===== config.mk =====
export PLATFORM = asap7
export DESIGN_NAME = inst_fetch_rom_flat
export DESIGN_NICKNAME = d
export VERILOG_FILES = /design/src/rtl/inst_fetch_rom_if.sv /design/src/rtl/inst_fetch_rom.sv /design/src/flat_wrapper.sv
export SDC_FILE = /design/constraint.sdc
export NUM_CORES = 1
export LEC_CHECK = 0
export ABC_AREA = 0
export BUFFER_PORTS_ARGS = -buffer_cell BUFx2_ASAP7_75t_R
export CORE_AREA = 1.5 1.5 5.9 8.2
export CORNER = TC
export CTS_CLUSTER_SIZE = 10
export DETAILED_ROUTE_END_ITERATION = 16
export DIE_AREA = 0 0 7.4 9.7
export PLACE_DENSITY = 0.78
export SLEW_MARGIN = 20
export SYNTH_ARGS = -nofsm -noshare
export SYNTH_HDL_FRONTEND = slang
export SYNTH_SLANG_ARGS = --single-unit

===== constraint.sdc =====
# times in ps, capacitances in fF
create_clock -name clk -period 410 [get_ports clk]
set_input_delay 20.5 -clock clk [delete_from_list [all_inputs] [get_ports clk]]
set_output_delay 20.5 -clock clk [all_outputs]
set_load 2 [all_outputs]

===== src/rtl/inst_fetch_rom_if.sv =====
// Fetch-side bus between the control sequencer (master) and inst_fetch_rom (slave).
// INST_FETCH_ROM_PARITY_EN adds the out_par signal.
interface inst_fetch_rom_if #(
   parameter int ADDR_W = 4,
   parameter int DATA_W = 8
);
   logic              start;
   logic              stop;
   logic              jmp_vld;
   logic [ADDR_W-1:0] jmp_addr;
   logic              out_ready;
   logic              out_valid;
   logic [ADDR_W-1:0] out_addr;
   logic [DATA_W-1:0] out_data;
   logic              busy;
`ifdef INST_FETCH_ROM_PARITY_EN
   logic              out_par;
`endif

   modport master (
      output start, stop, jmp_vld, jmp_addr, out_ready,
`ifdef INST_FETCH_ROM_PARITY_EN
      input  out_par,
`endif
      input  out_valid, out_addr, out_data, busy
   );

   modport slave (
      input  start, stop, jmp_vld, jmp_addr, out_ready,
`ifdef INST_FETCH_ROM_PARITY_EN
      output out_par,
`endif
      output out_valid, out_addr, out_data, busy
   );
endinterface


===== src/rtl/inst_fetch_rom.sv =====
// Clocked instruction fetch: program counter + fixed ROM with registered read, valid/ready output.
// Define INST_FETCH_ROM_PARITY_EN to add the out_par even-parity output.
module inst_fetch_rom #(
   parameter int ADDR_W  = 4,
   parameter int DATA_W  = 8,
   parameter int WRAP_LO = 1,
   parameter int WRAP_HI = 15
) (
   input  logic clk,
   input  logic rst,
   inst_fetch_rom_if.slave bus
);
   localparam int DEPTH = 1 << ADDR_W;

   typedef enum logic {
      IDLE = 1'b0,
      RUN  = 1'b1
   } state_t;

   state_t            state_reg;
   state_t            state_next;
   logic              busy_reg;

   logic [ADDR_W-1:0] pc_reg;
   logic [ADDR_W-1:0] pc_next;
   logic [ADDR_W-1:0] addr_reg;
   logic [DATA_W-1:0] data_reg;
   logic              valid_reg;

   logic              slot_free;
   logic              do_flush;
   logic              do_fetch;
   logic              do_drain;

   // Fixed program image: mem[a] = (a*37 + 5) mod 2^DATA_W.
   logic [DATA_W-1:0] rom_mem [0:DEPTH-1];

   generate
      for (genvar gi = 0; gi < DEPTH; gi++) begin : g_rom
         assign rom_mem[gi] = DATA_W'(gi * 37 + 5);
      end
   endgenerate

   always_ff @(posedge clk) begin
      if (!rst) begin
         state_reg <= IDLE;
         busy_reg  <= 1'b0;
      end else begin
         state_reg <= state_next;
         busy_reg  <= (state_next == RUN);
      end
   end

   // Stop dominates start when both arrive together.
   always_comb begin
      state_next = state_reg;
      case (state_reg)
         IDLE:    if (bus.start && !bus.stop) state_next = RUN;
         RUN:     if (bus.stop)               state_next = IDLE;
         default: state_next = IDLE;
      endcase
   end

   always_comb begin
      slot_free = !valid_reg || bus.out_ready;
      do_flush  = bus.jmp_vld;
      do_fetch  = 1'b0;
      do_drain  = 1'b0;
      if (!bus.jmp_vld && slot_free) begin
         if (state_reg == RUN && !bus.stop) begin
            do_fetch = 1'b1;
         end else begin
            do_drain = 1'b1;
         end
      end
   end

   // The wrap window only applies at exactly WRAP_HI; above it the PC rolls over naturally.
   always_comb begin
      if (pc_reg == ADDR_W'(WRAP_HI)) begin
         pc_next = ADDR_W'(WRAP_LO);
      end else begin
         pc_next = pc_reg + 1'b1;
      end
   end

   always_ff @(posedge clk) begin
      if (!rst) begin
         pc_reg    <= '0;
         addr_reg  <= '0;
         data_reg  <= '0;
         valid_reg <= 1'b0;
      end else if (do_flush) begin
         pc_reg    <= bus.jmp_addr;
         valid_reg <= 1'b0;
      end else if (do_fetch) begin
         data_reg  <= rom_mem[pc_reg];
         addr_reg  <= pc_reg;
         valid_reg <= 1'b1;
         pc_reg    <= pc_next;
      end else if (do_drain) begin
         valid_reg <= 1'b0;
      end
   end

`ifdef INST_FETCH_ROM_PARITY_EN
   logic par_reg;

   always_ff @(posedge clk) begin
      if (!rst) begin
         par_reg <= 1'b0;
      end else if (do_fetch && !do_flush) begin
         par_reg <= ^rom_mem[pc_reg];
      end
   end

   assign bus.out_par = par_reg;
`endif

   assign bus.out_valid = valid_reg;
   assign bus.out_addr  = addr_reg;
   assign bus.out_data  = data_reg;
   assign bus.busy      = busy_reg;
endmodule


===== src/flat_wrapper.sv =====
// flat-port wrapper written by rule: the top's interface ports become plain ports
module inst_fetch_rom_flat 
#(
   parameter int ADDR_W  = 4,
   parameter int DATA_W  = 8,
   parameter int WRAP_LO = 1,
   parameter int WRAP_HI = 15
)
  (clk, rst, bus_start, bus_stop, bus_jmp_vld, bus_jmp_addr, bus_out_ready, bus_out_valid, bus_out_addr, bus_out_data, bus_busy);
  inst_fetch_rom_if #(.ADDR_W(ADDR_W), .DATA_W(DATA_W)) bus_i ();
  input  logic clk;
  input  logic rst;
  input wire logic [$bits(bus_i.start)-1:0] bus_start;
  input wire logic [$bits(bus_i.stop)-1:0] bus_stop;
  input wire logic [$bits(bus_i.jmp_vld)-1:0] bus_jmp_vld;
  input wire logic [$bits(bus_i.jmp_addr)-1:0] bus_jmp_addr;
  input wire logic [$bits(bus_i.out_ready)-1:0] bus_out_ready;
  output wire logic [$bits(bus_i.out_valid)-1:0] bus_out_valid;
  output wire logic [$bits(bus_i.out_addr)-1:0] bus_out_addr;
  output wire logic [$bits(bus_i.out_data)-1:0] bus_out_data;
  output wire logic [$bits(bus_i.busy)-1:0] bus_busy;
  assign bus_i.start = bus_start;
  assign bus_i.stop = bus_stop;
  assign bus_i.jmp_vld = bus_jmp_vld;
  assign bus_i.jmp_addr = bus_jmp_addr;
  assign bus_i.out_ready = bus_out_ready;
  assign bus_out_valid = bus_i.out_valid;
  assign bus_out_addr = bus_i.out_addr;
  assign bus_out_data = bus_i.out_data;
  assign bus_busy = bus_i.busy;
  inst_fetch_rom #(.ADDR_W(ADDR_W), .DATA_W(DATA_W), .WRAP_LO(WRAP_LO), .WRAP_HI(WRAP_HI)) u_core (.clk(clk), .rst(rst), .bus(bus_i));
endmodule

==> Word level (Yosys, flattened, before mapping) <==
Memory sizes are Yosys's and may differ from the RTL's. A register that Yosys moved wholly into a read port is not among the register bits.
Cells that the tools add are included.
Widths: inputs -> output; s select.
{ "op_classes": {"n_addsub": 1, "magnitude_cmp": 0, "n_reduce_logical": 12, "n_mux": 12, "eq_ne": 1, "multipliers": 0, "bitwise": 4, "n_div": 0, "shift": 0} }
{ "ops": {"columns": ["operator", "n"], "rows": [
  ["$mux 4", 3],
  ["$mux 1", 8],
  ["$not 4->5", 1],
  ["$add 4x1->4 const B", 1],
  ["$eq 4x4->1 const B", 1],
  ["$logic_not 1->1", 4],
  ["$reduce_bool 2->1", 2],
  ["$logic_and 1x1->1", 3],
  ["$not 1->1", 3],
  ["$pmux 1 s2", 1],
  ["$reduce_and 2->1", 1],
  ["$reduce_or 2->1", 1],
  ["$logic_or 1x1->1", 1]
]} }
{ "totals": {"rom_bits": 128, "output_inout_bits": 14, "latchBits": 0, "memories": 1, "ram_bits": 0, "inputBits": 10, "reg_bits": 10, "word_cells": 35} }
{ "mem_list": {"columns": ["name", "words", "word_bits", "read_ports", "rd_ports_with_merged_regs", "write_ports", "line_no", "text"], "rows": [
  ["(name not given)", 16, 8, 1, 1, 0, "inst_fetch_rom.sv:97", "data_reg <= rom_mem[pc_reg];"]
]} }

==> Longest topological paths before layout <==
Gate-level depths: netlist (run 1).
{ "depth": {"ltp_word": 6, "ltp_mapped": 5, "ltp_nobuf": 4} }

==> Worst setup path after synthesis (run 1) <==
Ideal clock, no wire load.
{ "synth_path": {"kind": "register -> register", "startpoint": "register u_core.valid_reg, in the netlist u_core.bus.out_valid", "endpoint": "register u_core.addr_reg[1], in the netlist u_core.bus.out_addr[1]", "setup_time_ps": 18.7, "synth_period_minus_slack_ps": 211.3, "stages_incl_launch_ff": 6, "arrival_time_ps": 192.5, "n_path_buf": 1, "required_ps": 391.3, "path_slack_ps": 198.7, "cell_sequence": "DFFHQNx1 -> OR2x2 -> AND3x4 -> BUFx3 -> OA21x2 -> OA21x2"} }
{ "synth_via": {"elab_chain_cells": 5} }
{ "synth_rtl": {"columns": ["item", "line_no", "text"], "rows": [
  ["start: declaration", "inst_fetch_rom.sv:28", "logic valid_reg;"],
  ["start signal: assignment", "inst_fetch_rom.sv:92", "valid_reg <= 1'b0;"],
  ["start signal: assignment", "inst_fetch_rom.sv:95", "valid_reg <= 1'b0;"],
  ["start signal: assignment", "inst_fetch_rom.sv:99", "valid_reg <= 1'b1;"],
  ["$logic_not 1->1", "inst_fetch_rom.sv:65", "slot_free = !valid_reg || bus.out_ready;"],
  ["$logic_or 1x1->1", "inst_fetch_rom.sv:65", null],
  ["$logic_and 1x1->1", "inst_fetch_rom.sv:69", "if (!bus.jmp_vld && slot_free) begin"],
  ["$mux 1", "inst_fetch_rom.sv:69", null],
  ["$reduce_and 2->1 (no line)", null, null],
  ["end signal: assignment", "inst_fetch_rom.sv:98", "addr_reg <= pc_reg;"],
  ["end: declaration", "inst_fetch_rom.sv:26", "logic [ADDR_W-1:0] addr_reg;"]
]} }
No other way between the ends.
A chain may end at the register's enable or synchronous reset.

==> Worst setup path in the final report (run 1) <==
{ "layout_path": {"startpoint": "register u_core.pc_reg[1]", "endpoint": "register u_core.data_reg[5], in the netlist u_core.bus.out_data[5]"} }
{ "layout_via": {"elab_chain_cells": 1} }
{ "layout_rtl": {"columns": ["item", "line_no", "text"], "rows": [
  ["start: declaration", "inst_fetch_rom.sv:24", "logic [ADDR_W-1:0] pc_reg;"],
  ["start signal: assignment", "inst_fetch_rom.sv:94", "pc_reg <= bus.jmp_addr;"],
  ["start signal: assignment", "inst_fetch_rom.sv:100", "pc_reg <= pc_next;"],
  ["$not 4->5 (not written as such)", "inst_fetch_rom.sv:97", null],
  ["end: declaration", "inst_fetch_rom.sv:27", "logic [DATA_W-1:0] data_reg;"]
]} }
No other way between the ends.

==> impl_metrics.json, run 1 <==
{
  "ys_seq_area_share_pct": 35.7,
  "wl_um": 250,
  "htreeDepth": 1,
  "grt_max_degree": 19,
  "cts_setup_buffers": 0,
  "synth_area_um2": 14.7,
  "drive_gt1_share_pct": 49.2,
  "fin_crit_sh_pct": 59.6,
  "cts.repair.resized": 0,
  "hold_path.class": "primary input to flip-flop",
  "cts_buffers": 3,
  "syn_avg_cell_area_um2": 0.130,
  "p_total_w": 0.0000967,
  "finalHoldViolations": 0,
  "grt_overflow": 0,
  "final_cell_mix": "BUFx2 (26), INVx1 (19), DFFHQNx1 (18)",
  "die_h_um": 9.70,
  "synth_fp_nets": 123,
  "crit_path_end_kind": "flip-flop",
  "wl_m2_um": 94,
  "dieArea_um2": 71.8,
  "fp.dieW_um": 7.40,
  "clk_latency_ps": 45,
  "io_buffers": 23,
  "rsz0062_at_grt": "no",
  "setup_viol": 0,
  "hpwl_um": 194,
  "nets": 144,
  "cp.required_ps": 447,
  "antenna_cells": 0,
  "rows": 24,
  "ys_warn_count": 1,
  "power.density_nw_per_um2": 5640,
  "final_max_slew_viol_count": 0,
  "syn_to_final_growth_pct": 16.6,
  "fin_util_pct": 60.5,
  "ant_nets": 0,
  "drt_iter0_drc": 37,
  "cp-start-kind": "flip-flop",
  "tightest_slew_ps": 116,
  "final_common_cell": "BUFx2",
  "hold_buffers": 0,
  "post_drt_wl_per_cell_um": 1.39,
  "gp_congestion": 0.497,
  "ir_drop_v": 0.00175,
  "slew_headroom_pct": 63.8,
  "cts_buffer_depth": 2,
  "via_per_inst": 5.79,
  "m3_length_um": 122,
  "root_buffer": "BUFx2",
  "max_clock_freq_mhz": 4090,
  "synth.distinct_cells": 29,
  "grtUsageTotal_pct": 4.44,
  "largest_reg_flops": 8,
  "clock-sinks": 18,
  "start_util_pct": 51.9,
  "fin_hold_ws_ps": 3.81,
  "leakagePower_nw": 15.2,
  "ys_seq_elements": 18,
  "cp_max_fo": 12,
  "fin_worst_skew_ps": 3.86,
  "grt_pass1_vias": 983,
  "core_area_um2": 28.3,
  "cap_violations": 0,
  "crit_arrival_ps": 281,
  "via_count": 1042,
  "synthCells": 113,
  "tns_ps": 0,
  "drt_first_pass_iters": 3,
  "ioPinCount": 24,
  "grt_pass1_wl_um": 420,
  "wl_m4_um": 24,
  "path_clk_slew_ps": 30,
  "outcome": "completed",
  "path_class": "flip-flop to flip-flop",
  "cts_tree": "done",
  "fin_crit_ps": 244,
  "drcViolationCount": 0
}
power by group:
part	switching [W]	total [W]	internal (W)
logic	0.00000726	0.0000165	0.00000920
registers	0.00000341	0.0000572	0.0000538
clock network	0.0000154	0.0000231	0.00000766
cells in the mapped netlist (all sizes together):
cell type / count / area share (%)
OA211: 10 / 7.9
NOR2: 4 / 2.8
AO221: 1 / 0.99
OR3: 2 / 1.2
BUF: 7 / 5.8
MAJ: 2 / 1.8
OR5: 1 / 0.79
AND2: 1 / 0.59
OA21: 15 / 10
XNOR2: 3 / 3.3
NOR3: 2 / 2.2
OR4: 2 / 1.5
AND3: 6 / 4.4
AO32: 4 / 3.2
INV: 20 / 6.4
OR2: 2 / 1.2
DFFHQN: 18 / 36
AO21: 4 / 2.4
NAND2: 6 / 3.6
AO31: 1 / 1.6
AO22: 1 / 0.89
OA31: 1 / 1.5
routing by layer:
layer / part of all wire (%) / vias up / GRT usage [%]
M3: 49 / 52 / 8.70
M7: 0 / - / 0
M2: 38 / 547 / 9.11
M6: 0 / 0 / 0
M4: 9.6 / 14 / 2.25
M1: - / 429 / -
M5: 4.0 / 0 / 1.56
path summary, 6_finish.rpt:
check	start	end	cells past startpoint	slack [ps]
min	bus_start	u_core.state_reg$_SDFF_PN0_	2	4
min reg2reg	u_core.bus.out_data[1]$_SDFFE_PN0P_	u_core.bus.out_data[1]$_SDFFE_PN0P_	2	75
max	u_core.pc_reg[1]$_SDFFE_PN0P_	u_core.bus.out_data[5]$_SDFFE_PN0P_	4	166
max reg2reg	u_core.pc_reg[1]$_SDFFE_PN0P_	u_core.bus.out_data[5]$_SDFFE_PN0P_	4	166
worst max-delay path, cell delays in order (launching register included):
cell and delay, ps:
DFFHQNx1 95, INVx1 50, AND3x1 40, OA21x2 25
OA31x2 25
per-stage QoR:
stage / cell area, µm² / std cells / worst slack, ps
2_1_floorplan: 14.7 / 113 / 199
3_3_place_gp: 16.9 / 177 / 168
3_5_place_dp: 16.9 / 177 / 165
4_1_cts: 17.1 / 180 / 167
5_1_grt: 17.1 / 180 / 160
6_report: 17.1 / 180 / 166
kinds of logic (layout without fill, tap and decap cells):
kind of cell | after synthesis | after routing | synth area share, %
and+or+nand+nor | 26 | 26 | 18.1
DFF | 18 | 18 | 35.7
adders and majority gates | 2 | 2 | 1.78
xor gates and xnor gates | 3 | 3 | 3.27
buffers and inverters | 27 | 46 | 12.3
AOI/OAI and AO/OA | 37 | 37 | 28.8
layout make-up:
| cell class | instances | area (µm²) |
|---|---|---|
| Inverter | 20 | 0.948 |
| Fill cell | 182 | 11.2 |
| Sequential cell | 18 | 5.25 |
| Multi-Input combinational cell | 68 | 7.65 |
| Clock buffer | 3 | 0.219 |
| Tap cell | 48 | 1.40 |
| Timing Repair Buffer | 23 | 1.68 |
No activity file was read; power rests on OpenSTA's default activity.
==> run 2: changes to the inputs <==
- ABC_AREA: 0 -> 1
- CORE_AREA: 1.5 1.5 5.9 8.2 -> 1.5 1.5 6 8.4
- DIE_AREA: 0 0 7.4 9.7 -> 0 0 7.5 9.9
- clock period: 410 -> 230 ps (I/O delays scaled with it)
==> run 2 against run 1 <==
Net effect:
- synthesized cell count rose by 15%
- setup slack worse by 160 ps
- power rose by 86%
- critical endpoint is now u_core.bus.out_data[2]$_SDFFE_PN0P_
- highest routed layer unchanged
==> impl_metrics.json, run 2 <==
{
  "crit_arrival_ps": 251,
  "synth.distinct_cells": 22,
  "cp_top_family": "simple AND/OR/NAND/NOR gates",
  "async_reset_ff_share_pct": 0,
  "slowest_stage": "DFFHQNx1",
  "synthCells": 130,
  "seqCellArea_um2": 5.25,
  "power.density_nw_per_um2": 9250,
  "grtUsageTotal_pct": 5.10,
  "path_cells": "NOR2x1, INVx2, NOR2x2, BUFx3, NOR2x1, AOI211x1",
  "cap_violations": 0,
  "ys_seq_elements": 18,
  "yosysMostFrequentCell": "INVx1",
  "via_per_inst": 5.43,
  "cp_num_buf_inv": 2,
  "hpwl_um": 236,
  "grt_max_degree": 14,
  "leakagePower_nw": 16.3,
  "r2r_cells": 6,
  "hold_buffers": 4,
  "drt_iter0_drc": 24,
  "crit_path_end_kind": "flip-flop",
  "final_cell_mix": "BUFx2 (30), INVx1 (21), AOI21x1 (19)",
  "clk_latency_ps": 45,
  "drcViolationCount": 0,
  "via_count": 1146,
  "ys_warn_count": 1,
  "hold_path.class": "primary input to flip-flop",
  "cp_max_fo": 9,
  "ant_nets": 0,
  "fin_worst_skew_ps": 3.14,
  "p_total_w": 0.000180,
  "clock-sinks": 18,
  "path_class": "flip-flop to flip-flop",
  "multi_input_area_um2": 8.73,
  "r2r_start": "u_core.state_reg$_SDFF_PN0_",
  "synth_fp_nets": 140,
  "drive_gt1_share_pct": 34.2,
  "rows": 25,
  "synthDominantCellAreaShare_pct": 33.3,
  "ir_drop_v": 0.00318,
  "root_buffer": "BUFx2",
  "critPathMaxStageDelay_ps": 60,
  "path_clk_slew_ps": 30,
  "setup_viol": 0,
  "fp.dieW_um": 7.50,
  "cp.required_ps": 261,
  "cts_setup_buffers": 0,
  "final_max_slew_viol_count": 0,
  "rrSetupSlack_ps": 10,
  "min-delay-start": "bus_jmp_addr[0]",
  "antenna_cells": 0,
  "grt_overflow": 0,
  "ys_seq_area_share_pct": 33.3,
  "rsz0062_at_grt": "no",
  "grt_pass1_wl_um": 514,
  "finalHoldViolations": 0,
  "synth.area.top_cells": "DFFHQNx1 (33%), AOI21x1 (14%), NAND2x1 (7.8%), NOR2x1 (6.1%), INVx1 (5.8%)",
  "syn_to_final_growth_pct": 23.2,
  "fin_crit_sh_pct": 95.5,
  "drt_first_pass_iters": 2,
  "post_drt_wl_per_cell_um": 1.37,
  "fin_crit_ps": 220,
  "wl_um": 290,
  "core_area_um2": 30.3,
  "gp_congestion": 0.505,
  "synthFlopType": "DFFHQNx1",
  "dieArea_um2": 74.3,
  "tightest_slew_ps": 97.4,
  "outcome": "completed",
  "post-synth-top-area-cell": "DFFHQNx1",
  "fillers": 200,
  "tns_ps": 0,
  "ys_top_cells_by_count": "INVx1 (21), AOI21x1 (19), DFFHQNx1 (18), NAND2x1 (14), NOR2x1 (11)",
  "cts_buffers": 3,
  "cts_buffer_depth": 2,
  "max_clock_freq_mhz": 4550,
  "cts_tree": "done",
  "synth_area_um2": 15.8,
  "die_h_um": 9.90,
  "cts.repair.resized": 0,
  "nets": 173,
  "io_buffers": 23,
  "cpMostUsedCell": "NOR2x1",
  "ioPinCount": 24,
  "min_to": "u_core.pc_reg[0]$_SDFFE_PN0P_",
  "hold_depth": 4,
  "cp-start-kind": "flip-flop",
  "largest_reg_flops": 8,
  "final_common_cell": "BUFx2",
  "htreeDepth": 1,
  "slew_headroom_pct": 69.6,
  "rr_endpoint": "u_core.bus.out_data[2]$_SDFFE_PN0P_",
  "syn_avg_cell_area_um2": 0.121,
  "start_util_pct": 52.1,
  "grt_pass1_vias": 1164
}
-- run 2: changes by cell type in the layout (fill, tap and decap cells not counted), moves of 6 or more --
| cell | change |
|---|---|
| AOI21x1 | +19 |
| OA21x2 | -11 |
| NOR2x1 | +8 |
| AO21x1 | +6 |
| NAND2x1 | +8 |
| BUFx3 | +7 |
| OA211x2 | -8 |
-- run 2: logic make-up after synthesis --
kind of cell           Yosys count  synth area share, %
buffers and inverters           31                 11.3
XOR/XNOR                         2                 2.04
flip-flops                      18                 33.3
AO/OA/AOI/OAI                   43                 31.3
AND/OR/NAND/NOR                 36                 22.1
-- run 2: worst max path at each step --
stage                                            from  cells after the start                                   to  slack (ps)
finish                    u_core.state_reg$_SDFF_PN0_                      6  u_core.bus.out_data[2]$_SDFFE_PN0P_          10
global route              u_core.state_reg$_SDFF_PN0_                      6  u_core.bus.out_data[2]$_SDFFE_PN0P_           1
floorplan           u_core.bus.out_valid$_SDFFE_PP0P_                      6  u_core.bus.out_data[4]$_SDFFE_PN0P_          18
global placement          u_core.state_reg$_SDFF_PN0_                      6  u_core.bus.out_data[2]$_SDFFE_PN0P_          18
detailed placement        u_core.state_reg$_SDFF_PN0_                      6  u_core.bus.out_data[2]$_SDFFE_PN0P_          13
CTS                       u_core.state_reg$_SDFF_PN0_                      6  u_core.bus.out_data[2]$_SDFFE_PN0P_          11
-- run 2: power by group --
part / internal, W / switching (W) / leakage [nW]
sequential: 0.0000958 / 0.00000297 / 3.99
clock: 0.0000137 / 0.0000279 / 0.205
combinational: 0.0000161 / 0.0000231 / 12.1
total: 0.000126 / 0.0000540 / 16.3
-- run 2: area by class of cell --
type	instances	area share, %
well taps	50	7.51
clock buffers	3	1.13
repair buffers	34	13.3
inverters	25	6.08
flip-flops and latches	18	27.0
multi-input cells	81	45.0
-- run 2: per-stage QoR --
stage | worst slack [ps] | area [µm²] | hold WS, ps | cells | util [%]
after CTS | 10.9 | 19.4 | 0.519 | 211 | 64.2
final | 10.4 | 19.4 | 0.576 | 211 | 64.2
after detailed placement | 12.6 | 18.9 | 38.0 | 204 | 62.5
after global routing | 1.20 | 19.4 | 0.117 | 211 | 64.2
after global placement | 17.8 | 18.9 | 37.8 | 204 | 62.5
after floorplan | 18.4 | 15.8 | 14.6 | 130 | -
-- run 2: worst min-delay path, delay by kind of cell --
| kind | cells | cell delay [ps] |
|---|---|---|
| AO/OA/AOI/OAI | 2 | 29 |
| AND/OR/NAND/NOR | 1 | 7 |
| buffers and inverters | 1 | 15 |
-- run 2: routing by layer --
layer  vias to the layer above  global-route usage (%)  wire length (µm)  share of wire (%)
M5                           0                    1.22                 6                2.1
M2                         606                    9.03                96                 33
M3                          53                    11.7               157                 54
M7                           -                       0                 0                  0
M6                           0                       0                 0                  0
M1                         476                       -                 -                  -
M4                          11                    2.45                28                9.7
==> run 3: changes to the inputs <==
- CORE_AREA: 1.5 1.5 6 8.4 -> 1.5 1.5 6.3 8.8
- DIE_AREA: 0 0 7.5 9.9 -> 0 0 7.8 10.3
- PLACE_DENSITY: 0.78 -> 0.73
- clock period: 230 -> 180 ps (I/O delays scaled with it)
==> run 3 against run 2 <==
Net effect:
- the run now ends with setup timing unresolved
- sequential share of layout area is 3.3 points lower
- via count grew 6.1%
- setup slack lost 28 ps
- clock power increased by 59%
- sequential power increased by 28%
- power up 42%
- global-route usage shrank 0.074 points
- clock-buffer cell count up 1
- register-to-register slack got worse by 28 ps
- critical path depth shrank 1
==> impl_metrics.json, run 3 (synthesized netlist as in run 2, its figures left out) <==
{
  "r2r_start": "u_core.bus.out_valid$_SDFFE_PP0P_",
  "fin_crit_sh_pct": 110,
  "rrSetupSlack_ps": -17,
  "fin_crit_ps": 197,
  "via_per_inst": 5.15,
  "outcome": "finished, violations left",
  "final_common_cell": "BUFx2",
  "cts_buffer_depth": 2,
  "final_cell_mix": "BUFx2 (34), AOI21x1 (19), INVx1 (18), DFFHQNx1 (18), BUFx3 (16)",
  "drcViolationCount": 0,
  "cp.required_ps": 214,
  "hold_path.class": "primary input to flip-flop",
  "wl_um": 315,
  "rsz0062_at_grt": "yes",
  "cts_buffers": 3,
  "nets": 195,
  "fin_hold_ws_ps": 0.315,
  "clk_latency_ps": 46,
  "rr_endpoint": "u_core.bus.out_data[3]$_SDFFE_PN0P_",
  "fin_worst_skew_ps": 3.59,
  "drt_first_pass_iters": 2,
  "min_to": "u_core.state_reg$_SDFF_PN0_",
  "leakagePower_nw": 21.4,
  "p_total_w": 0.000254,
  "rows": 26,
  "setup_ws_ps": -17.4,
  "drt_iter0_drc": 57,
  "die_h_um": 10.3,
  "antenna_cells": 0,
  "grt_pass1_wl_um": 524,
  "gp_congestion": 0.499,
  "grt_pass1_vias": 1297,
  "cp-start-kind": "flip-flop",
  "crit_path_end_kind": "flip-flop",
  "fillers": 174,
  "via_count": 1216,
  "fin_area_um2": 22.1,
  "slew_headroom_pct": 68.6,
  "cp_max_fo": 5,
  "ant_nets": 0,
  "setup_viol": 16,
  "hpwl_um": 252,
  "hold_depth": 3,
  "root_buffer": "BUFx2",
  "max_clock_freq_mhz": 5070,
  "start_util_pct": 47.2,
  "finalHoldViolations": 0,
  "ir_drop_v": 0.00450,
  "post_drt_wl_per_cell_um": 1.33,
  "clock-sinks": 18,
  "fp.dieW_um": 7.80,
  "min-delay-start": "bus_stop",
  "syn_to_final_growth_pct": 40.5,
  "final_max_slew_viol_count": 0,
  "dieArea_um2": 80.3,
  "place_ws_ps": -19.7,
  "tns_ps": -189,
  "core_area_um2": 33.4,
  "cap_violations": 0,
  "violations": "setup timing",
  "largest_reg_flops": 8,
  "htreeDepth": 1,
  "drive_gt1_share_pct": 45.1,
  "path_class": "flip-flop to flip-flop",
  "power.density_nw_per_um2": 11500,
  "r2r_cells": 5,
  "path_clk_slew_ps": 33,
  "grt_overflow": 0,
  "dpl_cell_area_um2": 20.5,
  "tightest_slew_ps": 101,
  "ioPinCount": 24,
  "io_buffers": 23,
  "cts_tree": "done",
  "crit_arrival_ps": 232,
  "grt_max_degree": 12,
  "grtUsageTotal_pct": 5.03
}
==> run 3: cell types whose count changed in the layout (fill, tap and decap cells not counted), sizes merged <==
| cell | previous run | this run |
|---|---|---|
| BUF | 37 | 59 |
| NAND2 | 15 | 16 |
==> run 3: metrics by stage <==
stage,utilization (%),std cells
4_1_cts,65.9,235
3_3_place_gp,61.5,220
3_5_place_dp,61.5,220
2_1_floorplan,-,130
5_1_grt,66.4,236
6_report,66.4,236
==> run 3: critical path, cell delays in order, from the launching register on <==
cell	delay, ps
DFFHQNx1	73
INVx4	14
AOI21x1	21
NAND2x1	36
NOR3x1	26
NOR2x1	14
==> run 3: what timing repair did <==
| item | in CTS | in global routing |
|---|---|---|
| setup buffers | 3 | 1 |
| hold buffers | 8 | 0 |
| gates cloned | 0 | 1 |
| endpoints found under the hold margin | 7 | 0 |
| pin swaps | 7 | 10 |
| endpoints found under the setup margin | 17 | 17 |
| resized for setup | 3 | 2 |
==> run 3: how the worst max path moves through the flow <==
stage                                          end  slack [ps]                              start  cells past startpoint
6_report       u_core.bus.out_data[3]$_SDFFE_PN0P_         -17  u_core.bus.out_valid$_SDFFE_PP0P_                      5
5_1_grt        u_core.bus.out_data[3]$_SDFFE_PN0P_         -23      u_core.pc_reg[1]$_SDFFE_PN0P_                      5
4_1_cts        u_core.bus.out_data[3]$_SDFFE_PN0P_         -16      u_core.pc_reg[1]$_SDFFE_PN0P_                      5
3_5_place_dp   u_core.bus.out_data[1]$_SDFFE_PN0P_         -20        u_core.state_reg$_SDFF_PN0_                      6
3_3_place_gp   u_core.bus.out_data[1]$_SDFFE_PN0P_         -17        u_core.state_reg$_SDFF_PN0_                      6
2_1_floorplan  u_core.bus.out_data[4]$_SDFFE_PN0P_         -27  u_core.bus.out_valid$_SDFFE_PP0P_                      6
==> run 3: layout make-up <==
class	instances	area (µm²)	area share, %
multi-input combinational	82	9.00	40.6
sequential	18	5.25	23.7
timing repair buffer	55	4.83	21.8
tap	52	1.52	6.85
inverter	25	1.22	5.53
clock buffer	4	0.335	1.51
==> run 3: power breakdown <==
group          total [W]  switching, W  internal [W]
combinational  0.0000620     0.0000330     0.0000290
sequential      0.000126    0.00000373      0.000122
clock          0.0000661     0.0000387     0.0000274
==> run 3: metal layers <==
metal  wire [µm]  GRT usage, %  share of wire (%)  vias to the layer above
M1             -             -                  -                      522
M2           100          8.63                 32                      632
M3           185          12.0                 59                       42
M4            18          1.52                5.7                       20
M5            10          1.68                3.2                        0
M6             0             0                  0                        0
M7             0             0                  0                        -
